**src/rtl/updown_counter_param.sv**
```systemverilog
// Parametrised up/down counter with programmable modulus, load, wrap/saturate, tc pulse and sticky ovf.
// Optional prescaler (div_val port) is enabled by defining COUNTER_PRESCALE_EN.
module updown_counter_param #(
    parameter int WIDTH = 4,
    parameter int DIV_W = 8
) (
    input  logic             clk,
    input  logic             reset,
    input  logic             en,
    input  logic             up_dn,
    input  logic             load,
    input  logic [WIDTH-1:0] load_val,
    input  logic [WIDTH-1:0] max_val,
    input  logic             sat_mode,
    input  logic             clr_ovf,
`ifdef COUNTER_PRESCALE_EN
    input  logic [DIV_W-1:0] div_val,
`endif
    output logic [WIDTH-1:0] count,
    output logic             tc,
    output logic             ovf
);

    if (WIDTH < 2) begin : g_bad_width
        $error("updown_counter_param: WIDTH must be >= 2");
    end
    if (DIV_W < 1) begin : g_bad_div_w
        $error("updown_counter_param: DIV_W must be >= 1");
    end

    logic             w_tick;
    logic             w_step;
    logic             w_term;
    logic [WIDTH-1:0] w_next;

`ifdef COUNTER_PRESCALE_EN
    logic [DIV_W-1:0] r_presc;

    assign w_tick = (r_presc == div_val);

    // Prescaler freezes with en low and restarts its period on load.
    always_ff @(posedge clk) begin
        if (reset || load) begin
            r_presc <= '0;
        end else if (en) begin
            r_presc <= w_tick ? '0 : r_presc + 1'b1;
        end
    end
`else
    assign w_tick = 1'b1;
`endif

    assign w_step = en & w_tick;

    // Up terminal uses >= so a loaded value above max_val still terminates.
    always_comb begin
        w_term = 1'b0;
        w_next = count;
        if (up_dn) begin
            w_term = (count >= max_val);
            if (!w_term) begin
                w_next = count + 1'b1;
            end else if (!sat_mode) begin
                w_next = '0;
            end
        end else begin
            w_term = (count == '0);
            if (!w_term) begin
                w_next = count - 1'b1;
            end else if (!sat_mode) begin
                w_next = max_val;
            end
        end
    end

    always_ff @(posedge clk) begin
        if (reset) begin
            count <= '0;
            tc    <= 1'b0;
            ovf   <= 1'b0;
        end else if (load) begin
            count <= load_val;
            tc    <= 1'b0;
            ovf   <= ovf & ~clr_ovf;
        end else if (w_step) begin
            count <= w_next;
            tc    <= w_term;
            ovf   <= w_term | (ovf & ~clr_ovf);
        end else begin
            tc    <= 1'b0;
            ovf   <= ovf & ~clr_ovf;
        end
    end

endmodule

```
**config.mk**
```make
export PLATFORM = asap7
export DESIGN_NAME = updown_counter_param
export DESIGN_NICKNAME = d
export VERILOG_FILES = /design/src/rtl/updown_counter_param.sv
export SDC_FILE = /design/constraint.sdc
export NUM_CORES = 1
export LEC_CHECK = 0
export BUFFER_PORTS_ARGS = -buffer_cell BUFx3_ASAP7_75t_R
export CORE_MARGIN = 1
export CORE_UTILIZATION = 28
export CORNER = BC
export DETAILED_ROUTE_END_ITERATION = 12
export PLACE_DENSITY = 0.58
export SETUP_SLACK_MARGIN = 5.0
export SYNTH_ARGS = -nofsm -noshare
export SYNTH_HDL_FRONTEND = slang
export SYNTH_SLANG_ARGS = --single-unit
export TNS_END_PERCENT = 50
```
**constraint.sdc**
```tcl
# times in ps, capacitances in fF
create_clock -name clk -period 200 [get_ports clk]
set_input_delay 40 -clock clk [delete_from_list [all_inputs] [get_ports clk]]
set_output_delay 40 -clock clk [all_outputs]
set_load 2 [all_outputs]
```
Word level (Yosys, flattened, before mapping) --
Index checks and enable logic that the tools add are counted.
Cells by class: add/subtract/negate cells 2, $lt $le $gt $ge 1, equal/unequal tests 2, muxes and demuxes 10, bitwise operators 4, reduce and logical (&&, ||, !) cells 4
Operator list (count):
- $mux W4 | 7
- $ne A4 B4 Y1 const B | 2
- $add A4 B1 Y4 const B | 1
- $ge A4 B4 Y1 | 1
- $logic_not A4 Y1 | 1
- $sub A4 B1 Y4 const B | 1
- $mux W1 | 3
- $reduce_and A3 Y1 | 1
- $reduce_or A3 Y1 | 1
- $not A1 Y1 | 2
- $reduce_bool A2 Y1 | 1
- $and A1 B1 Y1 | 1
- $or A1 B1 Y1 | 1
Word-level totals: flip-flop bits (word level) 6, input port bits 15, output and inout bits 6, logic and storage cells 26

Depth between registers and ports, before layout --
Gate-level depths: netlist of run 1.
depth after elaboration 5, mapped depth 6

Worst setup path before layout of run 1 --
No wires, ideal clock.
path kind register -> register, start point reg count[0], end point reg count[0], library setup time 10.1 ps, data arrival time 179.2 ps, path slack 10.7 ps, cell stages (with the launch flop) 6, buffers on the path 0, period minus slack after synthesis 189.3 ps, cells stage by stage DFFHQNx1 > OA211x2 > OR4x1 > AO21x2 > AO21x1 > OA211x2
On the way: longest elaborated chain between the ends 5, elaborated cells on any way between the ends 12, those cells by class 2 x add/sub; 1 x order compare; 2 x eq/ne; 5 x mux; 2 x reduce/logical
Ends and longest elaborated chain:
- start: declaration | RTL line 19 | output logic [WIDTH-1:0] count,
- start signal: assignment | RTL line 82 | count <= load_val;
- start signal: assignment | RTL line 86 | count <= w_next;
- $sub A4 B1 Y4, or another cell as far along | RTL line 69 | w_next = count - 1'b1;
- $mux W4 (on tied branches) | RTL line 68, 61
- $mux W4 | RTL line 59 | if (up_dn) begin
- $mux W4 | RTL line 85 | end else if (w_step) begin
- $mux W4 | RTL line 81 | end else if (load) begin
Several ways; a longest one is shown, not always the timed one. The select of a mux whose other input is x is not followed. A chain may end at the register's enable or synchronous reset.

Worst setup path in the final report of run 1 --
start point reg count[2], end point reg count[0]
On the way: longest elaborated chain between the ends 5, elaborated cells on any way between the ends 10, those cells by class 1 x order compare; 2 x eq/ne; 5 x mux; 2 x reduce/logical
Ends and longest elaborated chain (RTL line):
- $ge A4 B4 Y1 / $logic_not A4 Y1 (equally long branches) | 60, 67
- $mux W4 (on tied branches) | 61, 68
- $mux W4 | 59
- $mux W4 | 85
- $mux W4 | 81
Several ways; a longest one is shown, not always the timed one. The select of a mux whose other input is x is not followed.

==> results of run 1 <==
[synthesized netlist by cell type]
library cell   n  area [um2]
AND2x2         2      0.1750
AND3x1         1     0.08748
AND4x1         2      0.2041
AO21x1         9      0.7873
AO21x2         1      0.1021
AO22x1         2      0.2624
AO32x1         1      0.1166
AOI21x1        2      0.2333
BUFx2          1     0.07290
BUFx6f         1      0.1458
DFFHQNx1       6       1.750
INVx1         11      0.4811
INVx2          1     0.05832
MAJx2          1      0.1312
NAND2x1        5      0.4374
NOR2x1         2      0.1750
OA211x2        7      0.8165
OA21x2         3      0.3062
OA22x2         1      0.1458
OAI21x1        1      0.1166
OAI22x1        1      0.1458
OR2x2          3      0.2624
OR3x1          4      0.3499
OR4x1          2      0.2041
XNOR2x2        4      0.6415
[kinds of logic after synthesis]
family          after synthesis
simple gates                 21
flops                         6
buf+inv                      14
fa+ha+maj                     1
compound gates               28
xor+xnor                      4
[registers in the layout, indices dropped and copies added (netlist names)]
name,cells
count,4
tc,1
ovf,1
[where the power goes]
group | internal, uW | switching [uW]
sequential | 53.7 | 6.46
combinational | 62.0 | 42.4
clock | 19.9 | 16.7
[through the flow]
stage / power (uW) / worst slack [ps] / utilization / cell area [um2]
floorplan: 135.5 / 10.71 / - / 8.209
global placement: 166.1 / 10.77 / 0.4115 / 11.28
detailed placement: 165.5 / 9.465 / 0.4115 / 11.28
CTS: 201.6 / 14.11 / 0.4195 / 11.50
global route: 207.8 / 10.26 / 0.4195 / 11.50
finish: 201.2 / 12.73 / 0.4195 / 11.50
[path summary, 6_finish.rpt]
check | end | slack (ps)
worst min-delay path | ovf | 20
worst min register to register | ovf | 49
worst max-delay path | count[0] | 13
worst max register to register | count[0] | 13
[layout by cell type (no fill, tap or decap), drive strengths merged, types with 3 or more instances in the layout]
| cell type | n |
|---|---|
| XNOR2 | 4 |
| NAND2 | 5 |
| DFFHQN | 6 |
| AO21 | 10 |
| OR3 | 4 |
| OA21 | 3 |
| BUF | 28 |
| OA211 | 7 |
| OR2 | 3 |
| INV | 12 |
[final cells by class]
class / count / area, um2 / share of cell area
Clock buffer: 3 / 0.2187 / 0.01901
Inverter: 12 / 0.5395 / 0.04689
Multi-Input combinational cell: 54 / 5.701 / 0.4956
Sequential cell: 6 / 1.750 / 0.1521
Tap cell: 38 / 1.108 / 0.09632
Timing Repair Buffer: 25 / 2.187 / 0.1901
[layer usage]
metal	share of wire	track usage
M6	0	0
M2	0.40	0.09365
M7	0	0
M4	0.069	0.01096
M5	0.080	0.03579
M3	0.44	0.07739
[worst max-delay path, cell delays in order, from the launching register on]
cell      delay (ps)
DFFHQNx1          49
XNOR2x2           30
OR4x1             35
AO21x2            27
AO21x1            17
OA211x2           25
==> results.md, run 1 <==
* Via/cell ratio at 5.652
* Post-CTS Resized at 0
* Final Skew at 0.8946 ps
* H-tree depth at 1
* Number of iterations in the first detailed-routing pass at 4
* Proportion of layout cells with a drive suffix above 1 at 0.5100
* Die ar. at 54.97 um2
* WL M3 at 83 um
* Max rail drop VDD at 5380 uV
* M2 WL at 76 um
* Residual DRC at 0
* FILL cells at 159
* Total wire length at 188 um
* Grt ovf at 0
* Fin. Hold Viols at 0
* Num CTS Buffers at 3
* Reg2Reg Depth at 5
* Setup CP Type: flip-flop to flip-flop
* F_max at 5340 MHz
* Hold Path Depth at 2
* Compound-gate portion of the synthesized area at 0.3694
* # rows at 19
* Hold Path Origin: reset
* Vias at 780
* Postcts setup bufs at 0
* Xor-xnor portion of the synthesized cell area at 0.07815
* DP Wirelength at 157.2 um
* Setup TNS at 0 ps
* Routed Antenna Nets at 0
* Placed Cells at 135
* Pwr dens at 17490 nW/um2
* Height of the die at 7.414 um
* IO buf count at 20
* # nets final at 117
* DR iter-0 viols at 10
* Worst hold margin at 19.53 ps
* Count of pins over their slew limit at 0
* Final Non-Filler Cells at 138
* Unrepaired setup endpoints after global routing: no
* Largest net degree at the start of global routing at 9
* Die X at 7.414 um
* Final setup violating endpoints at 0
* CP Launch Type: flip-flop
* Longest Clk Path Bufs at 2
* Clock period minus worst slack at 187.3 ps
* Warnings from Yosys at 1
* Crit-path max FO at 5
* Post-synthesis register bit count at 6
* Cell count after synthesis at 74
* Final critical-path share of the clock period at 0.9363
* GPL Wtd Cong at 0.4705
* Hold Buf Count CTS at 0
* Max Cap Violations at 0
* Worst Setup SP: count[2]
* WL M4 at 13 um
* Netlist cell types at 25
* Adder-cell share of the synthesized area at 0.01599
* Syn nets at 89
* Mapped Area at 8.209 um2
* Mean area per synthesized cell at 0.1109 um2
* CTS clk-pin slew, worst paths at 9 ps
* Main combinational cell family by area after synthesis: compound AO/OA/AOI/OAI gates
* CP endpoint kind: flip-flop
* Leak at 0.007155 uW
* Num Clock Sinks at 6
* TritonCTS clock tree: built
* Worst EP required at 223 ps
* Relative slew margins at 0.8634
* HP Class: input port to flip-flop
* First-pass GRT wire length at 319 um
* CP Data Arrival Time at 211 ps
* Post-DR wirelength/cell at 1.362 um
* Worst Max-Slew Pin Slew at 43.72 ps
* Core outline area at 27.43 um2
* Vias in the first global route at 751
* Simple-gate share of the synthesized area at 0.2309
* Skew-Pair Late Insertion Delay at 26 ps
* Crit Reg-Reg Startpoint: count[2]
* Antenna cells at 0
* Total GRT Usage at 0.04404
* Status: finished clean
* Root Driver: BUFx2
* IO Pins at 21
* Seq/Total Area, Yosys at 0.2131
* Syn-to-layout area delta at 40.13%
* Initial Utilization at 0.2993
Power figures use the tool's default switching activity.
==> run 2, diff against run 1 <==
Settings changed: ABC_AREA from default to 1, PLACE_DENSITY 0.58 to 0.57.
==> run 2 against run 1 <==
Synthesized area grew 35%. Worst setup slack improved by 0.28 ps. Design area rose by 23%. Clock skew fell by 0.060 ps. Critical path type unchanged.
==> results.md, run 2 <==
* Most common cell after layout, fill and taps aside: BUFx3
* Worst Max-Slew Pin Slew at 55.75 ps (+12.03 ps)
* Largest regs: count (4), ovf (1), tc (1)
* Synth cell count leaders: AOI21x1, INVx1, NAND2x1, OAI21x1, NOR2x1
* Syn nets at 115 (+29%)
* Via/cell ratio at 4.844 (-14%)
* IO Pins at 21 (unchanged)
* Residual DRC at 0 (unchanged)
* DP Wirelength at 182.1 um (+16%)
* CTS clk-pin slew, worst paths at 9 ps (about the same)
* Grt ovf at 0 (unchanged)
* Final setup violating endpoints at 0 (unchanged)
* Clock power frac at 0.174 (-0.008)
* DR iter-0 viols at 15 (+5)
* CP endpoint kind: flip-flop
* Die ar. at 68.72 um2 (+25%)
* Post-DR wirelength/cell at 1.186 um (-13%)
* Routed Antenna Nets at 0 (unchanged)
* GPL Wtd Cong at 0.4607 (-2.1%)
* Fin. Hold Viols at 0 (unchanged)
* Comb pwr share at 0.537 (+0.018)
* TritonCTS clock tree: built
* Final critical-path share of the clock period at 0.9349 (-0.001423)
* Syn-to-layout area delta at 27.23%
* Mean area per synthesized cell at 0.1108 um2 (-0.11%)
* # nets final at 138 (+18%)
* Initial Utilization at 0.2849 (-0.01446)
* Skew-Pair Late Insertion Delay at 26 ps (about the same)
* Setup CP Type: flip-flop to flip-flop
* Height of the die at 8.290 um (+12%)
* Unrepaired setup endpoints after global routing: no
* Largest net degree at the start of global routing at 11 (+2)
* Mapped Area at 11.08 um2 (+35%)
* Seq/Total Area, Yosys at 0.1579 (-0.05525)
* CP Data Arrival Time at 204 ps (-7 ps)
* WL M4 at 15 um (+15%)
* Netlist cell types at 24 (-4.0%)
* Antenna cells at 0 (unchanged)
* Max Cap Violations at 0 (unchanged)
* Pre-CTS WS at 8.574 ps (-0.8917 ps)
* Post-CTS Resized at 0 (unchanged)
* F_max at 5348 MHz (+0.15%)
* CP Launch Type: flip-flop
* Most frequent cells in the layout: BUFx3, INVx1, NAND2x1, OAI21x1, AOI21x1
* Switching part of the total at 0.4065 (+0.08073)
* Number of iterations in the first detailed-routing pass at 3 (-1)
* Core outline area at 38.90 um2 (+42%)
* Setup TNS at 0 ps (unchanged)
* Cell repeated most along the worst path: NOR2x2
* Num CTS Buffers at 3 (unchanged)
* Post-synthesis register bit count at 6 (unchanged)
* Total power at 202.8 uW (+0.76%)
* Asr flop ratio synth at 0 (unchanged)
* Hold Buf Count CTS at 0 (unchanged)
* Total wire length at 198 um (+5.3%)
* Warnings from Yosys at 1 (unchanged)
* Sw Pwr at 82.43 uW (+26%)
* Top cell type's share of synthesized area at 0.1579 (-0.05525)
* Worst path slowest cell: DFFHQNx1
* Main synth FF type: DFFHQNx1
* Postcts setup bufs at 0 (unchanged)
* Longest Clk Path Bufs at 2 (unchanged)
* Largest register FFs at 4 (unchanged)
* Num Clock Sinks at 6 (unchanged)
* Vias at 809 (+3.7%)
* FILL cells at 208 (+31%)
* Crit-path max FO at 6 (+1)
* Cell count after synthesis at 100 (+35%)
* WL M3 at 90 um (+8.4%)
* Synth top area cells: DFFHQNx1, AOI21x1, OAI21x1
* IO buf count at 20 (unchanged)
* Max rail drop VDD at 3127 uV (-42%)
* Die X at 8.290 um (+12%)
* Total GRT Usage at 0.03828 (-0.005752)
* Worst-path cell chain: NAND2x2, NOR2x2, AND3x2, AOI21x1, OAI21x1, AO21x2, NOR2x2
* HP Class: input port to flip-flop
* M2 WL at 80 um (+5.3%)
* Worst path max stage delay at 54 ps (+5 ps)
* Status: finished clean
* Root Driver: BUFx2
* Vias in the first global route at 799 (+6.4%)
* Clock period minus worst slack at 187.0 ps (-0.2846 ps)
* Worst EP required at 217 ps (-6 ps)
* # rows at 23 (+4)
* Count of pins over their slew limit at 0 (unchanged)
* Final Skew at 0.8344 ps (-0.06023 ps)
* Biggest register: count
* Pint at 120.3 uW (-11%)
* Sequential Power Share at 0.289 (-0.010)
* Post-synth top area cell: DFFHQNx1
* Proportion of layout cells with a drive suffix above 1 at 0.3967 (-0.1133)
* Leak at 0.008511 uW (+19%)
* Relative slew margins at 0.8258 (-0.03760)
* First-pass GRT wire length at 341 um (+6.9%)
* Pwr dens at 14380 nW/um2 (-18%)
* Final worst slack at 13.02 ps (+0.2846 ps)
* H-tree depth at 1 (unchanged)
-- run 2: changes by cell type after synthesis, sizes merged, moves of 7 or more --
cell and change:
NOR2 +11, AOI21 +11, NAND2 +9, OAI21 +12
OA211 -7, AO21 -9
-- run 2: per-stage QoR --
stage	util	cell area [um2]	hold slack [ps]	cells
floorplan	-	11.08	34.73	100
global placement	0.3568	13.88	49.80	164
detailed placement	0.3568	13.88	49.43	164
CTS	0.3624	14.10	21.17	167
global route	0.3624	14.10	21.32	167
finish	0.3624	14.10	21.35	167
-- run 2: logic make-up (layout without fill, tap and decap cells) --
family          count (synthesis)  in the layout  share of synthesized area
flops                           6              6                     0.1579
buf+inv                        23             44                     0.1434
compound gates                 30             30                     0.3105
simple gates                   36             36                     0.3158
xor+xnor                        5              5                    0.07237
-- run 2: power groups by stage --
stage,Clock [uW],Sequential [uW],Combinational (uW)
4_1_cts,36.0,58.7,110
3_3_place_gp,0,59.6,109
2_1_floorplan,0,57.5,91.1
3_5_place_dp,0,59.9,110
5_1_grt,37.8,58.9,114
6_report,35.3,58.6,109
-- run 2: per-layer routing --
layer	vias to the layer above	share of wire	track usage
M7	-	0	0
M1	356	-	-
M2	408	0.40	0.08568
M6	0	0	0
M5	0	0.056	0.01537
M3	33	0.45	0.07170
M4	12	0.076	0.01463
-- run 2: final timing paths --
check	from	to	slack, ps	depth (start not counted)
setup / recovery	count[0]	count[1]	13	7
hold / removal	reset	count[3]	21	2
setup reg to reg	count[0]	count[1]	13	7
hold reg to reg	count[0]	count[0]	52	1
-- run 2: worst max-delay path: cells and delay by family (launching register included) --
family | cells | cell delay [ps]
AO/OA/AOI/OAI | 3 | 58
AND/OR/NAND/NOR | 4 | 63
flip-flops | 1 | 54
-- run 2: layout make-up --
| cell class | count | area [um2] | area share |
|---|---|---|---|
| well taps | 46 | 1.341 | 0.09514 |
| repair buffers | 23 | 2.070 | 0.1468 |
| inverters | 18 | 0.9769 | 0.06929 |
| flip-flops and latches | 6 | 1.750 | 0.1241 |
| multi-input cells | 71 | 7.742 | 0.5491 |
| clock buffers | 3 | 0.2187 | 0.01551 |
==> run 3, diff against run 2 <==
Settings changed: PLACE_DENSITY 0.57 to 0.58.
Clock period 200 ps to 150 ps, I/O delays scaled along.
==> run 3 against run 2 <==
Worst hold slack worse by 9.5 ps. Maximum frequency is 6.8% higher. Clock power is 36% higher. Combinational power is 66% higher. The run now ends with negative setup slack unresolved. Count of clock-buffer cells in the layout stayed put. Register-to-register slack worse by 38 ps. Critical endpoint unchanged. Design area is 14% higher. Cell count is 9.6% higher. Worst setup slack worse by 38 ps. Power is 51% higher.
==> results.md, run 3 (synthesized netlist as in run 2, its figures left out) <==
* Worst Max-Slew Pin Slew at 42.65 ps (-13.10 ps)
* Residual DRC at 0 (unchanged)
* Relative slew margins at 0.8667 (+0.04094)
* HP Class: input port to flip-flop
* Post-DR wirelength/cell at 1.208 um (+1.9%)
* Largest net degree at the start of global routing at 8 (-3)
* Largest regs: count (4), ovf (1), tc (1)
* Final Non-Filler Cells at 183 (+9.6%)
* Num CTS Buffers at 3 (unchanged)
* Height of the die at 8.290 um (unchanged)
* # nets final at 154 (+12%)
* Max Cap Violations at 0 (unchanged)
* CP endpoint kind: flip-flop
* Final Cell Area at 16.01 um2 (+14%)
* Root Driver: BUFx2
* FILL cells at 219 (+5.3%)
* Max rail drop VDD at 3546 uV (+13%)
* GPL Wtd Cong at 0.4597 (-0.22%)
* Most common cell after layout, fill and taps aside: BUFx3
* Final setup violating endpoints at 7 (+7)
* Hold Buf Count CTS at 0 (unchanged)
* First-pass GRT wire length at 391 um (+15%)
* Proportion of layout cells with a drive suffix above 1 at 0.4891 (+0.09236)
* H-tree depth at 1 (unchanged)
* Final Skew at 0.8661 ps (+0.03166 ps)
* Status: finished, violations left
* Violated checks: negative setup slack
* Total GRT Usage at 0.04514 (+0.006859)
* Crit-path max FO at 6 (unchanged)
* DR iter-0 viols at 0 (-15)
* TritonCTS clock tree: built
* Total wire length at 221 um (+12%)
* Pwr dens at 19160 nW/um2 (+33%)
* F_max at 5712 MHz (+6.8%)
* Placed Cells at 179 (+9.1%)
* Setup CP Type: flip-flop to flip-flop
* # rows at 23 (unchanged)
* Count of pins over their slew limit at 0 (unchanged)
* Placed Area at 15.40 um2 (+11%)
* IO Pins at 21 (unchanged)
* Grt ovf at 0 (unchanged)
* Vias in the first global route at 953 (+19%)
* Pre-CTS WS at -33.28 ps (-41.85 ps)
* Core outline area at 38.90 um2 (unchanged)
* Skew-Pair Late Insertion Delay at 26 ps (about the same)
* CP Data Arrival Time at 194 ps (-10 ps)
* Leak at 0.01044 uW (+23%)
* Most frequent cells in the layout: BUFx3, INVx1, NAND2x1, OAI21x1, AOI21x1
* Longest Clk Path Bufs at 2 (unchanged)
* CP Launch Type: flip-flop
* Num Clock Sinks at 6 (unchanged)
* Initial Utilization at 0.2849 (unchanged)
* Clock period minus worst slack at 175.1 ps (-11.92 ps)
* Syn-to-layout area delta at 44.47%
* Worst EP required at 169 ps (-48 ps)
* Final worst slack at -25.07 ps (-38.08 ps)
* Setup TNS at -145.5 ps (-145.5 ps)
* Via/cell ratio at 4.940 (+2.0%)
* Unrepaired setup endpoints after global routing: yes
* DP Wirelength at 200.2 um (+9.9%)
* Routed Antenna Nets at 0 (unchanged)
* Total power at 306.7 uW (+51%)
* CTS clk-pin slew, worst paths at 9 ps (about the same)
* IO buf count at 20 (unchanged)
* Number of iterations in the first detailed-routing pass at 1 (-2)
* Final critical-path share of the clock period at 1.167 (+0.2322)
* Biggest register: count
* Vias at 904 (+12%)
* Die X at 8.290 um (unchanged)
* Die ar. at 68.72 um2 (unchanged)
* Antenna cells at 0 (unchanged)
* Fin. Hold Viols at 0 (unchanged)
* Largest register FFs at 4 (unchanged)
==> run 3: cell type report <==
cell class                 count  area (um2)  area share
tap                           46       1.341     0.08379
multi-input combinational     71       7.742      0.4836
inverter                      18      0.9769     0.06102
sequential                     6       1.793      0.1120
clock buffer                   3      0.2187     0.01366
timing repair buffer          39       3.937      0.2459
==> run 3: final timing paths <==
| check | startpoint | to | slack (ps) | cells past startpoint |
|---|---|---|---|---|
| max | count[2] | count[1] | -25 | 8 |
| min | reset | count[3] | 12 | 2 |
| max reg2reg | count[2] | count[1] | -25 | 8 |
| min reg2reg | count[0] | count[0] | 49 | 1 |
==> run 3: worst max-delay path, cell delays in order, from the launching register on <==
cell	delay, ps
DFFHQNx2	49
BUFx6f	18
INVx8	5
NOR2x2	7
AND3x2	26
AOI21x1	9
OAI21x1	24
NOR2x1	18
NOR2x2	9
==> run 3: timing repair <==
| item | CTS | global route |
|---|---|---|
| gates resized for setup | 8 | 0 |
| pin swaps | 5 | 1 |
| endpoints found under the setup margin | 10 | 10 |
| setup buffers | 1 | 0 |
==> run 3: per-stage QoR <==
stage	hold slack, ps	utilization
2_1_floorplan	24.73	-
5_1_grt	11.57	0.4115
4_1_cts	11.42	0.4115
3_3_place_gp	40.14	0.3958
6_report	11.86	0.4115
3_5_place_dp	39.42	0.3958
==> run 3: per-layer routing <==
layer | share of wire | up-vias | global-route usage | wire length [um]
M3 | 0.49 | 34 | 0.09434 | 109
M2 | 0.37 | 466 | 0.08854 | 81
M7 | 0 | - | 0 | 0
M5 | 0.072 | 0 | 0.02370 | 16
M4 | 0.059 | 16 | 0.01341 | 13
M6 | 0 | 0 | 0 | 0
M1 | - | 388 | - | -
==> run 3: power breakdown <==
| part | internal, uW | switching (uW) |
|---|---|---|
| Combinational | 92.2 | 88.3 |
| Sequential | 69.4 | 8.65 |
| Clock | 26.5 | 21.5 |
| Total | 188 | 119 |
